==> config.mk <==
export PLATFORM = asap7
export DESIGN_NAME = sop_edge_counter
export DESIGN_NICKNAME = d
export VERILOG_FILES = /design/src/rtl/sop_edge_counter_pkg.sv /design/src/rtl/sop_edge_counter_sync_2ff.sv /design/src/rtl/sop_edge_counter.sv
export SDC_FILE = /design/constraint.sdc
export NUM_CORES = 1
export LEC_CHECK = 0
export BUFFER_PORTS_ARGS = -buffer_cell BUFx2_ASAP7_75t_R
export CAP_MARGIN = 20
export CORE_MARGIN = 1.5
export CORE_UTILIZATION = 57
export CORNER = WC
export CTS_CLUSTER_DIAMETER = 8
export DETAILED_ROUTE_END_ITERATION = 6
export PLACE_DENSITY = 0.94
export RECOVER_POWER = 50
export REMOVE_ABC_BUFFERS = 1
export SLEW_MARGIN = 5
export SYNTH_ARGS = -nofsm -noshare
export SYNTH_HDL_FRONTEND = slang
export SYNTH_SLANG_ARGS = --single-unit
==> constraint.sdc <==
# times in ps, capacitances in fF
create_clock -name clk -period 500 [get_ports clk]
set_clock_uncertainty 5 [all_clocks]
set_input_delay 150 -clock clk [delete_from_list [all_inputs] [get_ports clk]]
set_output_delay 150 -clock clk [all_outputs]
set_load 2 [all_outputs]
==> src/rtl/sop_edge_counter_pkg.sv <==
// Shared definitions for the sum-of-products edge counter and later stages
// that consume the same debounced Y signal.
package sop_edge_counter_pkg;

  // Debounce FSM states. The encodings are fixed so that the display/check
  // logic can decode the state bits directly.
  typedef enum logic [1:0] {
    S_LOW  = 2'd0,
    S_RISE = 2'd1,
    S_HIGH = 2'd2,
    S_FALL = 2'd3
  } dbnc_state_e;

  // Width of the stable-sample counter. It only ever holds values from
  // 0 to stable_cycles-1, so clog2 of the cycle count is always enough.
  function automatic int dcnt_width(input int stable_cycles);
    return (stable_cycles < 2) ? 1 : $clog2(stable_cycles);
  endfunction

endpackage : sop_edge_counter_pkg

==> src/rtl/sop_edge_counter_sync_2ff.sv <==
// Two-flop synchroniser for a single asynchronous bit. It resets to 0 and is
// shared with the later stages that also sample Y.
module sync_2ff (
  input  logic clk,
  input  logic rst_n,
  input  logic d,
  output logic q
);

  logic meta;

  // First flop may go metastable; the second gives it a full cycle to settle.
  always_ff @(posedge clk or negedge rst_n) begin
    if (!rst_n) begin
      meta <= 1'b0;
      q    <= 1'b0;
    end else begin
      // NOTE: non-blocking assignments let both flops sample their inputs on
      // the same edge; blocking ones would collapse the chain into one flop.
      meta <= d;
      q    <= meta;
    end
  end

endmodule : sync_2ff

==> src/rtl/sop_edge_counter.sv <==
// Consumer of the AND-OR stage output Y: synchronises it, debounces it with
// a four-state FSM, emits one pulse per accepted rising edge and counts the
// edges, with sticky threshold and overflow flags for the display logic.
module sop_edge_counter
  import sop_edge_counter_pkg::*;
#(
  parameter int CNT_W         = 4,
  parameter int STABLE_CYCLES = 4,
  parameter int THRESH        = 3
) (
  input  logic             clk,
  input  logic             rst_n,
  input  logic             y_in,
  input  logic             en,
  input  logic             clr,
  output logic             y_clean,
  output logic             rise_pulse,
  output logic [CNT_W-1:0] count,
  output logic             thresh_hit,
  output logic             overflow
);

  localparam int                DCNT_W    = dcnt_width(STABLE_CYCLES);
  // A level is accepted on the sample that finds dcnt at its last value,
  // which makes STABLE_CYCLES consecutive samples including the first.
  localparam logic [DCNT_W-1:0] DCNT_LAST = DCNT_W'(STABLE_CYCLES - 1);
  localparam logic [DCNT_W-1:0] DCNT_ONE  = DCNT_W'(1);
  localparam logic [CNT_W-1:0]  THRESH_V  = CNT_W'(THRESH);

  logic              y_s;
  dbnc_state_e       state_q, state_d;
  logic [DCNT_W-1:0] dcnt_q, dcnt_d;
  logic              y_clean_d;
  logic              rise_d;
  logic [CNT_W-1:0]  cnt_inc;

  // Bring the asynchronous Y into the clk domain; the FSM sees only y_s.
  sync_2ff u_sync (
    .clk   (clk),
    .rst_n (rst_n),
    .d     (y_in),
    .q     (y_s)
  );

  // Debounce next-state logic: any disagreeing sample during a pending
  // transition sends the FSM back to the settled level it came from.
  always_comb begin
    // NOTE: every variable gets a default first so that no path through the
    // case below leaves it unassigned, which would infer a latch.
    state_d   = state_q;
    dcnt_d    = dcnt_q;
    y_clean_d = y_clean;
    rise_d    = 1'b0;
    unique case (state_q)
      S_LOW: begin
        if (y_s) begin
          state_d = S_RISE;
          dcnt_d  = DCNT_ONE;
        end
      end
      S_RISE: begin
        if (!y_s) begin
          state_d = S_LOW;
          dcnt_d  = '0;
        end else if (dcnt_q == DCNT_LAST) begin
          state_d   = S_HIGH;
          dcnt_d    = '0;
          y_clean_d = 1'b1;
          rise_d    = 1'b1;
        end else begin
          dcnt_d = dcnt_q + DCNT_ONE;
        end
      end
      S_HIGH: begin
        if (!y_s) begin
          state_d = S_FALL;
          dcnt_d  = DCNT_ONE;
        end
      end
      S_FALL: begin
        if (y_s) begin
          state_d = S_HIGH;
          dcnt_d  = '0;
        end else if (dcnt_q == DCNT_LAST) begin
          state_d   = S_LOW;
          dcnt_d    = '0;
          y_clean_d = 1'b0;
        end else begin
          dcnt_d = dcnt_q + DCNT_ONE;
        end
      end
      default: begin
        state_d = S_LOW;
        dcnt_d  = '0;
      end
    endcase
  end

  // Debounce state register; y_clean and rise_pulse are registered here so
  // no input reaches an output combinationally.
  always_ff @(posedge clk or negedge rst_n) begin
    if (!rst_n) begin
      state_q    <= S_LOW;
      dcnt_q     <= '0;
      y_clean    <= 1'b0;
      rise_pulse <= 1'b0;
    end else begin
      state_q    <= state_d;
      dcnt_q     <= dcnt_d;
      y_clean    <= y_clean_d;
      rise_pulse <= rise_d;
    end
  end

  assign cnt_inc = count + CNT_W'(1);

  // Event counter with sticky flags; clear wins over a coincident pulse,
  // and the pulse is only counted while enabled.
  always_ff @(posedge clk or negedge rst_n) begin
    if (!rst_n) begin
      count      <= '0;
      thresh_hit <= 1'b0;
      overflow   <= 1'b0;
    end else if (clr) begin
      count      <= '0;
      thresh_hit <= 1'b0;
      overflow   <= 1'b0;
    end else if (rise_pulse && en) begin
      count <= cnt_inc;
      if (count == '1) begin
        overflow <= 1'b1;
      end
      if (cnt_inc == THRESH_V) begin
        thresh_hit <= 1'b1;
      end
    end
  end

endmodule : sop_edge_counter

# ---- After elaboration in Yosys (flattened, before gate mapping)
# Cells that the tools add are included.
dict set report totals {
  register_bits 14
  input_bits 5
}
dict set report op_classes {
  n_addsub 2
  eq_ne 14
  muxes 28
  n_reduce_logical 11
}
# operator n
set op_table {}
lappend op_table {{$mux 2} 10}
lappend op_table {{$pmux 2 s4} 2}
lappend op_table {{$mux 1} 13}
lappend op_table {{$mux 4} 2}
lappend op_table {{$ne 2x2->1 const B} 4}
lappend op_table {{$reduce_bool 2->1} 4}
lappend op_table {{$eq 2x2->1 const B} 3}
lappend op_table {{$reduce_and 2->1} 3}
lappend op_table {{$reduce_and 5->1} 1}
lappend op_table {{$add 4x1->4 const B} 1}
lappend op_table {{$eq 4x2->1 const B} 1}
lappend op_table {{$eq 4x4->1 const B} 1}
lappend op_table {{$ne 2x1->1 const B} 2}
lappend op_table {{$reduce_and 4->1} 1}
lappend op_table {{$ne 3x2->1 const B} 1}
lappend op_table {{$ne 3x3->1 const B} 1}
lappend op_table {{$add 2x1->2 const B} 1}
lappend op_table {{$eq 2x1->1 const B} 1}
lappend op_table {{$logic_not 2->1} 1}
lappend op_table {{$pmux 1 s2} 1}
lappend op_table {{$logic_and 1x1->1} 1}

# ---- Depth between registers and ports, before layout
# Gate-level depths: netlist (run 1).
dict set report logic_depth {
  word_depth 5
  depth_mapped 4
}

# ---- Cells and area by module
# From an unflattened synthesis (run 1), not the netlist that was laid out.
dict set report unflattened {
  cells_unflattened 60
  area_unflattened_um2 9.448
}
# module n_inst cells_per_inst area_each_um2
set modules_own_cells {}
lappend modules_own_cells {sop_edge_counter 1 55 8.500}
lappend modules_own_cells {sync_2ff 1 5 0.948}

# ---- Worst setup path before layout (run 1)
# OpenSTA, ideal clock, no wires.
dict set report synth_path {
  kind {input-to-reg}
  start {in en}
  end {reg overflow}
  t_arrival_ps 309.3
  required_time_ps 460.6
  setup_slack_ps 151.3
  cell_stages 4
  path_buffers 0
  cell_sequence {INVx2 -> OR5x2 -> OA21x2 -> NOR2x2}
}
dict set report synth_between {
  elab_chain_cells 3
}
# element line_no
set synth_lines {}
lappend synth_lines {{start, declared} sop_edge_counter.sv:14} ;# input logic en,
lappend synth_lines {{$logic_and 1x1->1} sop_edge_counter.sv:128} ;# end else if (rise_pulse && en) begin
lappend synth_lines {{$reduce_bool 2->1 (no line)} n/a}
lappend synth_lines {{$reduce_and 2->1 (no line)} n/a}
lappend synth_lines {{end signal, assigned} sop_edge_counter.sv:123} ;# overflow <= 1'b0;
lappend synth_lines {{end signal, assigned} sop_edge_counter.sv:127} ;# overflow <= 1'b0;
lappend synth_lines {{end signal, assigned} sop_edge_counter.sv:131} ;# overflow <= 1'b1;
lappend synth_lines {{end, declared} sop_edge_counter.sv:20} ;# output logic overflow
# No other way between the ends.
# A chain may end at the register's enable or synchronous reset.

# ---- Final worst setup path (run 1)
dict set report layout_path {
  start {reg count[1]}
  end {out count[1]}
}
# element line_no
set layout_lines {}
lappend layout_lines {{start, declared} sop_edge_counter.sv:18} ;# output logic [CNT_W-1:0] count,
lappend layout_lines {{start signal, assigned} sop_edge_counter.sv:129} ;# count <= cnt_inc;
# No word-level cell between the ends.

==> impl_metrics.tcl, run 1 <==
set metrics [dict create \
    final_layout_size_suffix_gt1_share_pct 33.0 \
    io-pin-count 13 \
    drv_slew 0 \
    vias 626 \
    vdd_drop_max_mv 2.15 \
    grt_pass1_vias 649 \
    p_int_mw 0.0451 \
    design_area_um2 12.1 \
    r2r_slack_ps 184 \
    cts_buffers 3 \
    critPathLaunchType "register" \
    min_period_ps 408 \
    power_frac_seq_pct 44.4 \
    dp_cells 115 \
    finalNonFillerCells 119 \
    cts_sinks 14 \
    cts.repair.resized 0 \
    status "finished, final reports clean" \
    yosys-top-cells-count "DFFASRHQNx1 (14), INVx1 (13), AND3x1 (4), AO21x1 (4), OR3x1 (3)" \
    async_reset_ff_share_pct 100 \
    core_um2 15.3 \
    nets 97 \
    slew_headroom_pct 71.9 \
    die-height_um 7.08 \
    antenna_left 0 \
    cp-end-kind "primary output" \
    ys_types 22 \
    arrival_ps 253 \
    place_congestion 0.510 \
    rsz0062_at_grt "no" \
    max_freq_ghz 2.45 \
    hold_path.class "reg -> reg" \
    hold_viol_final 0 \
    htree_levels 1 \
    yosysSeqAreaShare_pct 56.0 \
    die_area_um2 50.1 \
    ff_latch_area_um2 5.31 \
    antenna_cells 0 \
    start_util_pct 61.9 \
    post_cts.repair.setup_buffers 0 \
    finalSetupViolations 0 \
    avgViaCountPerCell 5.26 \
    wirelength_um 169 \
    p_comb_share_pct 28.7 \
    power.switching_mw 0.0231 \
    fill_cells 78 \
    cts_tree "built" \
    clk_pin_slew_ps 40 \
    drt-pass1-iter-count 2 \
    path_class "reg -> out" \
    place_area_um2 11.7 \
    max_cap_violations 0 \
    syn_inst 62 \
    holdWs_ps 66.7 \
    tns_ps 0 \
    ys.flop_type "DFFASRHQNx1" \
    io_buffers 12 \
    clock_latency_ps 62 \
    total_power_mw 0.0683 \
    yosys.area.top_type "DFFASRHQNx1" \
    power_leakage_nw 123 \
    postCtsHoldBufs 0 \
    grt_pass1_wl_um 285 \
    drt-initial-drc-count 11 \
    syn_area_um2 9.48 \
    power.share.clock_pct 26.9 \
    powerDensity_nw_per_um2 5630 \
    synth_top_area_share_pct 56.0 \
    num_rows 14 \
    cp_max_fo 4 \
    clockRootBuffer "BUFx2" \
    synth.most_common_cell "DFFASRHQNx1" \
    ys_ff_latch 14 \
    yosysWarnings 1 \
    die_width_um 7.08 \
    grtUsageTotal_pct 4.48 \
    grt_overflow 0 \
    period_share_pct 81.6 \
    grt_max_degree 15 \
    netlist_top_cells_area "DFFASRHQNx1 (56%), INVx1 (6.0%), AND3x1 (3.7%)" \
    syn_area_per_cell_um2 0.153 \
    multi_input_area_um2 3.44 \
    tightestPinTransition_ps 89.9 \
    post-dp-hpwl_um 127 \
    clockBufferDepth 2 \
    synthToLayoutAreaGrowth_pct 28.0 \
    wl_per_cell_um 1.42 \
    swShare_pct 33.8 \
    drc_errors 0 \
    required_ps 345 \
]
## cell usage in the layout, fill, tap and decap left out
cell type	Yosys	routed
AND2x2	2	2
AND2x4	1	1
AND3x1	4	4
AND3x2	1	1
AO21x1	4	4
AOI21x1	2	2
BUFx2	0	15
BUFx8	0	1
DFFASRHQNx1	14	14
INVx1	13	13
INVx2	2	2
NAND2x1	1	1
NOR2x1	2	2
NOR2x2	1	1
OA21x2	2	2
OAI21x1	2	2
OR2x2	1	1
OR3x1	3	3
OR4x1	1	1
OR5x2	1	1
TIEHIx1	1	14
XNOR2x1	1	1
XNOR2x2	2	2
XOR2x2	1	1
## power by group through the flow
stage	clock network (mW)	registers, mW	logic (mW)
floorplan	0	0.0302	0.0161
global placement	0	0.0306	0.0184
detailed placement	0	0.0309	0.0190
CTS	0.0185	0.0303	0.0195
global route	0.0195	0.0307	0.0203
finish	0.0184	0.0303	0.0196
## final timing paths
kind,from,endpoint,cells past startpoint
setup reg to reg,dcnt_q[0]$_DFFE_PN0P_,y_clean$_DFFE_PN0P_,4
setup / recovery,count[1]$_DFFE_PN0P_,count[1],2
hold reg to reg,u_sync.meta$_DFF_PN0_,u_sync.q$_DFF_PN0_,1
min in group asynchronous,rst_n,overflow$_DFFE_PN0P_,1
max in group asynchronous,rst_n,u_sync.meta$_DFF_PN0_,1
hold / removal,u_sync.meta$_DFF_PN0_,u_sync.q$_DFF_PN0_,1
## through the flow
| step | utilization [%] | setup slack, ps |
|---|---|---|
| 4_1_cts | 79.2 | 92.2 |
| 5_1_grt | 79.2 | 85.1 |
| 2_1_floorplan | - | 151 |
| 3_5_place_dp | 76.7 | 116 |
| 6_report | 79.2 | 91.9 |
| 3_3_place_gp | 76.7 | 119 |
## final cells by class
class / count / share of cell area (%)
tie cells: 14 / 5.05
well taps: 28 / 6.73
inverters: 15 / 5.65
clock buffers: 4 / 3.25
flip-flops and latches: 14 / 43.7
repair buffers: 12 / 7.21
multi-input cells: 32 / 28.4
## critical path, stage by stage, from the launching register on
cell and delay (ps):
DFFASRHQNx1 118, INVx1 33, BUFx2 39
## kinds of logic (layout without fill, tap and decap cells)
logic type             Yosys count  count (layout)  synth area share, %
flip-flops                      14              14                 56.0
XOR/XNOR                         4               4                 6.92
buffers and inverters           15              31                 7.23
AND/OR/NAND/NOR                 18              18                 18.6
AO/OA/AOI/OAI                   10              10                 10.8
other                            1              14                0.462
## sequential cells by signal, summed over array words and instances, names as in the netlist
| register | cells |
|---|---|
| count | 4 |
| dcnt_q | 2 |
| overflow | 1 |
| rise_pulse | 1 |
| state_q | 2 |
| thresh_hit | 1 |
| u_sync.meta | 1 |
| u_sync.q | 1 |
| y_clean | 1 |
## per-layer routing
layer | vias up | wire [um] | global-route usage, %
M2 | 339 | 60 | 8.69
M7 | - | 0 | 0
M6 | 0 | 0 | 0
M1 | 234 | - | -
M3 | 38 | 89 | 9.33
M4 | 15 | 9 | 1.50
M5 | 0 | 10 | 2.29
Note: power is estimated with default switching activity, not from simulation.
==> run 2: changes to the inputs <==
--- a/config.mk
+++ b/config.mk
@@ -8,11 +8,11 @@
 export BUFFER_PORTS_ARGS = -buffer_cell BUFx2_ASAP7_75t_R
 export CAP_MARGIN = 20
 export CORE_MARGIN = 1.5
-export CORE_UTILIZATION = 57
+export CORE_UTILIZATION = 53
 export CORNER = WC
 export CTS_CLUSTER_DIAMETER = 8
 export DETAILED_ROUTE_END_ITERATION = 6
-export PLACE_DENSITY = 0.94
+export PLACE_DENSITY = 0.89
 export RECOVER_POWER = 50
 export REMOVE_ABC_BUFFERS = 1
 export SLEW_MARGIN = 5
==> constraint.sdc (replaced) <==
# times in ps, capacitances in fF
create_clock -name clk -period 395 [get_ports clk]
set_clock_uncertainty 5 [all_clocks]
set_input_delay 118.5 -clock clk [delete_from_list [all_inputs] [get_ports clk]]
set_output_delay 118.5 -clock clk [all_outputs]
set_load 2 [all_outputs]
==> impl_metrics.tcl, run 2 (synthesis gave the netlist of run 1 again) <==
set metrics [dict create \
    grtUsageTotal_pct 4.41 \
    post-dp-hpwl_um 136 \
    drt-pass1-iter-count 2 \
    nets 97 \
    cp_max_fo 4 \
    reg.largest.list "count: 4 flops, dcnt_q: 2 flops, state_q: 2 flops" \
    drc_errors 0 \
    top_register "count" \
    cts.repair.resized 0 \
    cp-end-kind "primary output" \
    most-common-layout-cells "BUFx2 (15), DFFASRHQNx1 (14), TIEHIx1 (14)" \
    grt_max_degree 15 \
    avgViaCountPerCell 5.10 \
    max_cap_violations 0 \
    powerDensity_nw_per_um2 6500 \
    clock_latency_ps 61 \
    arrival_ps 251 \
    path_class "reg -> out" \
    required_ps 272 \
    wl_m2_um 54 \
    critPathLaunchType "register" \
    num_rows 15 \
    cts_sinks 14 \
    dp_cells 117 \
    die_width_um 7.23 \
    rsz0062_at_grt "no" \
    hold_path.class "in -> reg" \
    cts_buffers 3 \
    largest_reg_flops 4 \
    final_layout_size_suffix_gt1_share_pct 32.2 \
    tns_ps 0 \
    antenna_left 0 \
    drv_slew 0 \
    dr_wl_m3_um 89 \
    postCtsHoldBufs 0 \
    slew_headroom_pct 70.5 \
    grt_overflow 0 \
    cts_tree "built" \
    io-pin-count 13 \
    power_frac_seq_pct 49.2 \
    die_area_um2 52.2 \
    hold_viol_final 0 \
    wl_per_cell_um 1.38 \
    swShare_pct 35.2 \
    dp_slack_ps 42.3 \
    antenna_cells 0 \
    power.share.clock_pct 19.8 \
    period_share_pct 94.7 \
    tightestPinTransition_ps 94.4 \
    io_buffers 12 \
    clockBufferDepth 2 \
    status "finished, final reports clean" \
    path_cells "INVx1 > BUFx2" \
    htree_levels 1 \
    critPathSlowestCell "DFFASRHQNx1" \
    p_int_mw 0.0505 \
    worst_slack_ps 20.8 \
    power_leakage_nw 120 \
    wirelength_um 166 \
    synthToLayoutAreaGrowth_pct 26.8 \
    crit_path_max_incr_delay_ps 117 \
    power.switching_mw 0.0275 \
    p_comb_share_pct 31.0 \
    max_freq_ghz 2.67 \
    grt_pass1_vias 612 \
    core_um2 17.1 \
    clk_pin_slew_ps 34 \
    clockRootBuffer "BUFx2" \
    grt_pass1_wl_um 271 \
    vdd_drop_max_mv 1.78 \
    post_cts.repair.setup_buffers 0 \
    vias 612 \
    m4_wirelength_um 13 \
    finalSetupViolations 0 \
    drt-initial-drc-count 27 \
    finalNonFillerCells 120 \
    start_util_pct 55.6 \
    min_period_ps 374 \
    place_congestion 0.505 \
    layout_commonest_cell "BUFx2" \
    die-height_um 7.23 \
]
-- run 2: worst max-delay path: cells and delay by family (launching register included) --
family	cells	cell delay [ps]
flops	1	117
buf+inv	2	73
-- run 2: final cells by class --
type,count,area (um2)
flip-flops and latches,14,5.31
tie cells,14,0.612
well taps,30,0.875
clock buffers,3,0.219
fillers,90,5.04
inverters,15,0.685
repair buffers,12,0.875
multi-input cells,32,3.44
-- run 2: final timing paths --
check / startpoint / to / slack, ps / depth (start not counted)
worst max-delay path: count[1]$_DFFE_PN0P_ / count[1] / 21 / 2
worst min-delay path: y_in / u_sync.meta$_DFF_PN0_ / 50 / 1
worst max register to register: count[2]$_DFFE_PN0P_ / overflow$_DFFE_PN0P_ / 76 / 3
worst min register to register: u_sync.meta$_DFF_PN0_ / u_sync.q$_DFF_PN0_ / 70 / 1
max in group asynchronous: rst_n / u_sync.q$_DFF_PN0_ / 302 / 1
min in group asynchronous: rst_n / overflow$_DFFE_PN0P_ / 54 / 1
-- run 2: power by group through the flow --
stage               registers [mW]  clock network, mW  logic, mW
floorplan                   0.0382                  0     0.0204
global placement            0.0387                  0     0.0233
detailed placement          0.0391                  0     0.0242
CTS                         0.0384             0.0158     0.0243
global route                0.0388             0.0170     0.0253
finish                      0.0384             0.0155     0.0243
-- run 2: per-stage QoR --
step | power (mW) | hold slack [ps] | instance area (um2) | utilization [%]
final | 0.0781 | 49.7 | 12.0 | 70.4
after global routing | 0.0810 | 43.3 | 12.0 | 70.4
after CTS | 0.0784 | 48.2 | 12.0 | 70.4
after detailed placement | 0.0633 | 69.5 | 11.8 | 69.1
after global placement | 0.0620 | 65.1 | 11.8 | 69.1
after floorplan | 0.0586 | 62.2 | 10.0 | -
-- run 2: routing by layer --
| metal | up-vias | track usage (%) | part of all wire (%) |
|---|---|---|---|
| M1 | 233 | - | - |
| M2 | 336 | 8.42 | 33 |
| M3 | 32 | 8.65 | 54 |
| M4 | 11 | 1.78 | 7.8 |
| M5 | 0 | 2.89 | 5.4 |
| M6 | 0 | 0 | 0 |
| M7 | - | 0 | 0 |
==> run 3: changes to the inputs <==
--- a/config.mk
+++ b/config.mk
@@ -7,12 +7,15 @@
 export LEC_CHECK = 0
 export BUFFER_PORTS_ARGS = -buffer_cell BUFx2_ASAP7_75t_R
 export CAP_MARGIN = 20
+export CELL_PAD_IN_SITES_DETAIL_PLACEMENT = 1
+export CELL_PAD_IN_SITES_GLOBAL_PLACEMENT = 1
 export CORE_MARGIN = 1.5
-export CORE_UTILIZATION = 53
+export CORE_UTILIZATION = 43
 export CORNER = WC
 export CTS_CLUSTER_DIAMETER = 8
 export DETAILED_ROUTE_END_ITERATION = 6
-export PLACE_DENSITY = 0.89
+export HOLD_SLACK_MARGIN = 6.0
+export PLACE_DENSITY = 0.9
 export RECOVER_POWER = 50
 export REMOVE_ABC_BUFFERS = 1
 export SLEW_MARGIN = 5
==> impl_metrics.tcl, run 3 (synthesis gave the netlist of run 1 again) <==
set metrics [dict create \
    die-height_um 7.69 \
    power_leakage_nw 123 \
    core_um2 20.1 \
    place_congestion 0.483 \
    cts.repair.resized 0 \
    path_cells "INVx1 > BUFx2" \
    tns_ps 0 \
    min_delay_path_depth 1 \
    clockBufferDepth 2 \
    cts_sinks 14 \
    finalSetupViolations 0 \
    critPathSlowestCell "DFFASRHQNx1" \
    post_cts.repair.setup_buffers 0 \
    io-pin-count 13 \
    r2r-end "y_clean$_DFFE_PN0P_" \
    crit_path_max_incr_delay_ps 118 \
    hold_viol_final 0 \
    slew_headroom_pct 71.3 \
    period_share_pct 95.6 \
    critPathTopFamily "flip-flops" \
    grt_pass1_vias 671 \
    avgViaCountPerCell 5.15 \
    status "finished, final reports clean" \
    cts_buffers 3 \
    drc_errors 0 \
    r2r-start "dcnt_q[0]$_DFFE_PN0P_" \
    reg.largest.list "count: 4 flops, dcnt_q: 2 flops, state_q: 2 flops" \
    drt-initial-drc-count 14 \
    post-dp-hpwl_um 140 \
    top_register "count" \
    antenna_left 0 \
    largest_reg_flops 4 \
    worstSetupStartpoint "count[1]$_DFFE_PN0P_" \
    arrival_ps 254 \
    nets 97 \
    cp_max_fo 4 \
    clockRootBuffer "BUFx2" \
    clock_latency_ps 62 \
    max_freq_ghz 2.65 \
    hold_path.class "in -> reg" \
    dp_cells 119 \
    antenna_cells 0 \
    grt_pass1_wl_um 297 \
    cts_tree "built" \
    die_area_um2 59.2 \
    final_layout_size_suffix_gt1_share_pct 33.0 \
    grt_overflow 0 \
    io_buffers 12 \
    layout_commonest_cell "BUFx2" \
    synthToLayoutAreaGrowth_pct 29.2 \
    powerDensity_nw_per_um2 7000 \
    tightestPinTransition_ps 92.0 \
    drv_slew 0 \
    path_buf_inv 2 \
    r2r_cells 4 \
    min_period_ps 378 \
    dp_slack_ps 41.6 \
    finalNonFillerCells 123 \
    drt-pass1-iter-count 3 \
    num_rows 16 \
    worst_slack_ps 17.5 \
    postCtsHoldBufs 0 \
    wirelength_um 178 \
    hp-start "y_in" \
    start_util_pct 47.2 \
    grtUsageTotal_pct 3.96 \
    vias 633 \
    total_power_mw 0.0857 \
    r2r_slack_ps 78 \
    max_cap_violations 0 \
    path_depth 2 \
    most-common-layout-cells "BUFx2 (15), DFFASRHQNx1 (14), TIEHIx1 (14)" \
    vdd_drop_max_mv 2.87 \
    die_width_um 7.69 \
    wl_per_cell_um 1.45 \
    cp-end-kind "primary output" \
    critPathLaunchType "register" \
    rsz0062_at_grt "no" \
    critPathCapture "count[1]" \
    clk_pin_slew_ps 39 \
    required_ps 272 \
    htree_levels 1 \
    path_class "reg -> out" \
    grt_max_degree 15 \
]
[run 3: cell count changes in the layout (fill, tap and decap cells not counted), sizes merged]
cell | before | now
BUF | 15 | 16
[run 3: area by class of cell]
cell class              count  area (um2)
inverters                  15       0.685
fillers                   158        7.81
multi-input cells          32        3.44
tie cells                  14       0.612
clock buffers               4       0.394
well taps                  32       0.933
repair buffers             12       0.875
flip-flops and latches     14        5.31
[run 3: worst min path at each step]
stage	to	slack [ps]
after floorplan	u_sync.q$_DFF_PN0_	62
after global placement	u_sync.q$_DFF_PN0_	63
after detailed placement	u_sync.q$_DFF_PN0_	65
after CTS	u_sync.meta$_DFF_PN0_	46
after global routing	u_sync.meta$_DFF_PN0_	42
final	u_sync.meta$_DFF_PN0_	46
[run 3: per-layer routing]
metal  track usage, %  vias up  wire length (um)
M7                  0        -                 0
M5               1.58        0                 8
M3               8.43       45                92
M1                  -      235                 -
M4               1.83       11                21
M2               7.33      342                55
M6                  0        0                 0
[run 3: power breakdown]
part	internal (mW)	total (mW)	switching, mW	leakage [nW]
registers	0.0318	0.0384	0.00657	30.3
clock network	0.0127	0.0230	0.0103	6.13
logic	0.0126	0.0243	0.0116	86.6
[run 3: through the flow]
stage | instance area [um2] | hold WS [ps] | util [%]
5_1_grt | 12.2 | 42.5 | 61.0
6_report | 12.2 | 46.5 | 61.0
3_3_place_gp | 11.9 | 63.0 | 59.1
4_1_cts | 12.2 | 45.5 | 61.0
3_5_place_dp | 11.9 | 65.1 | 59.1
2_1_floorplan | 10.0 | 62.2 | -
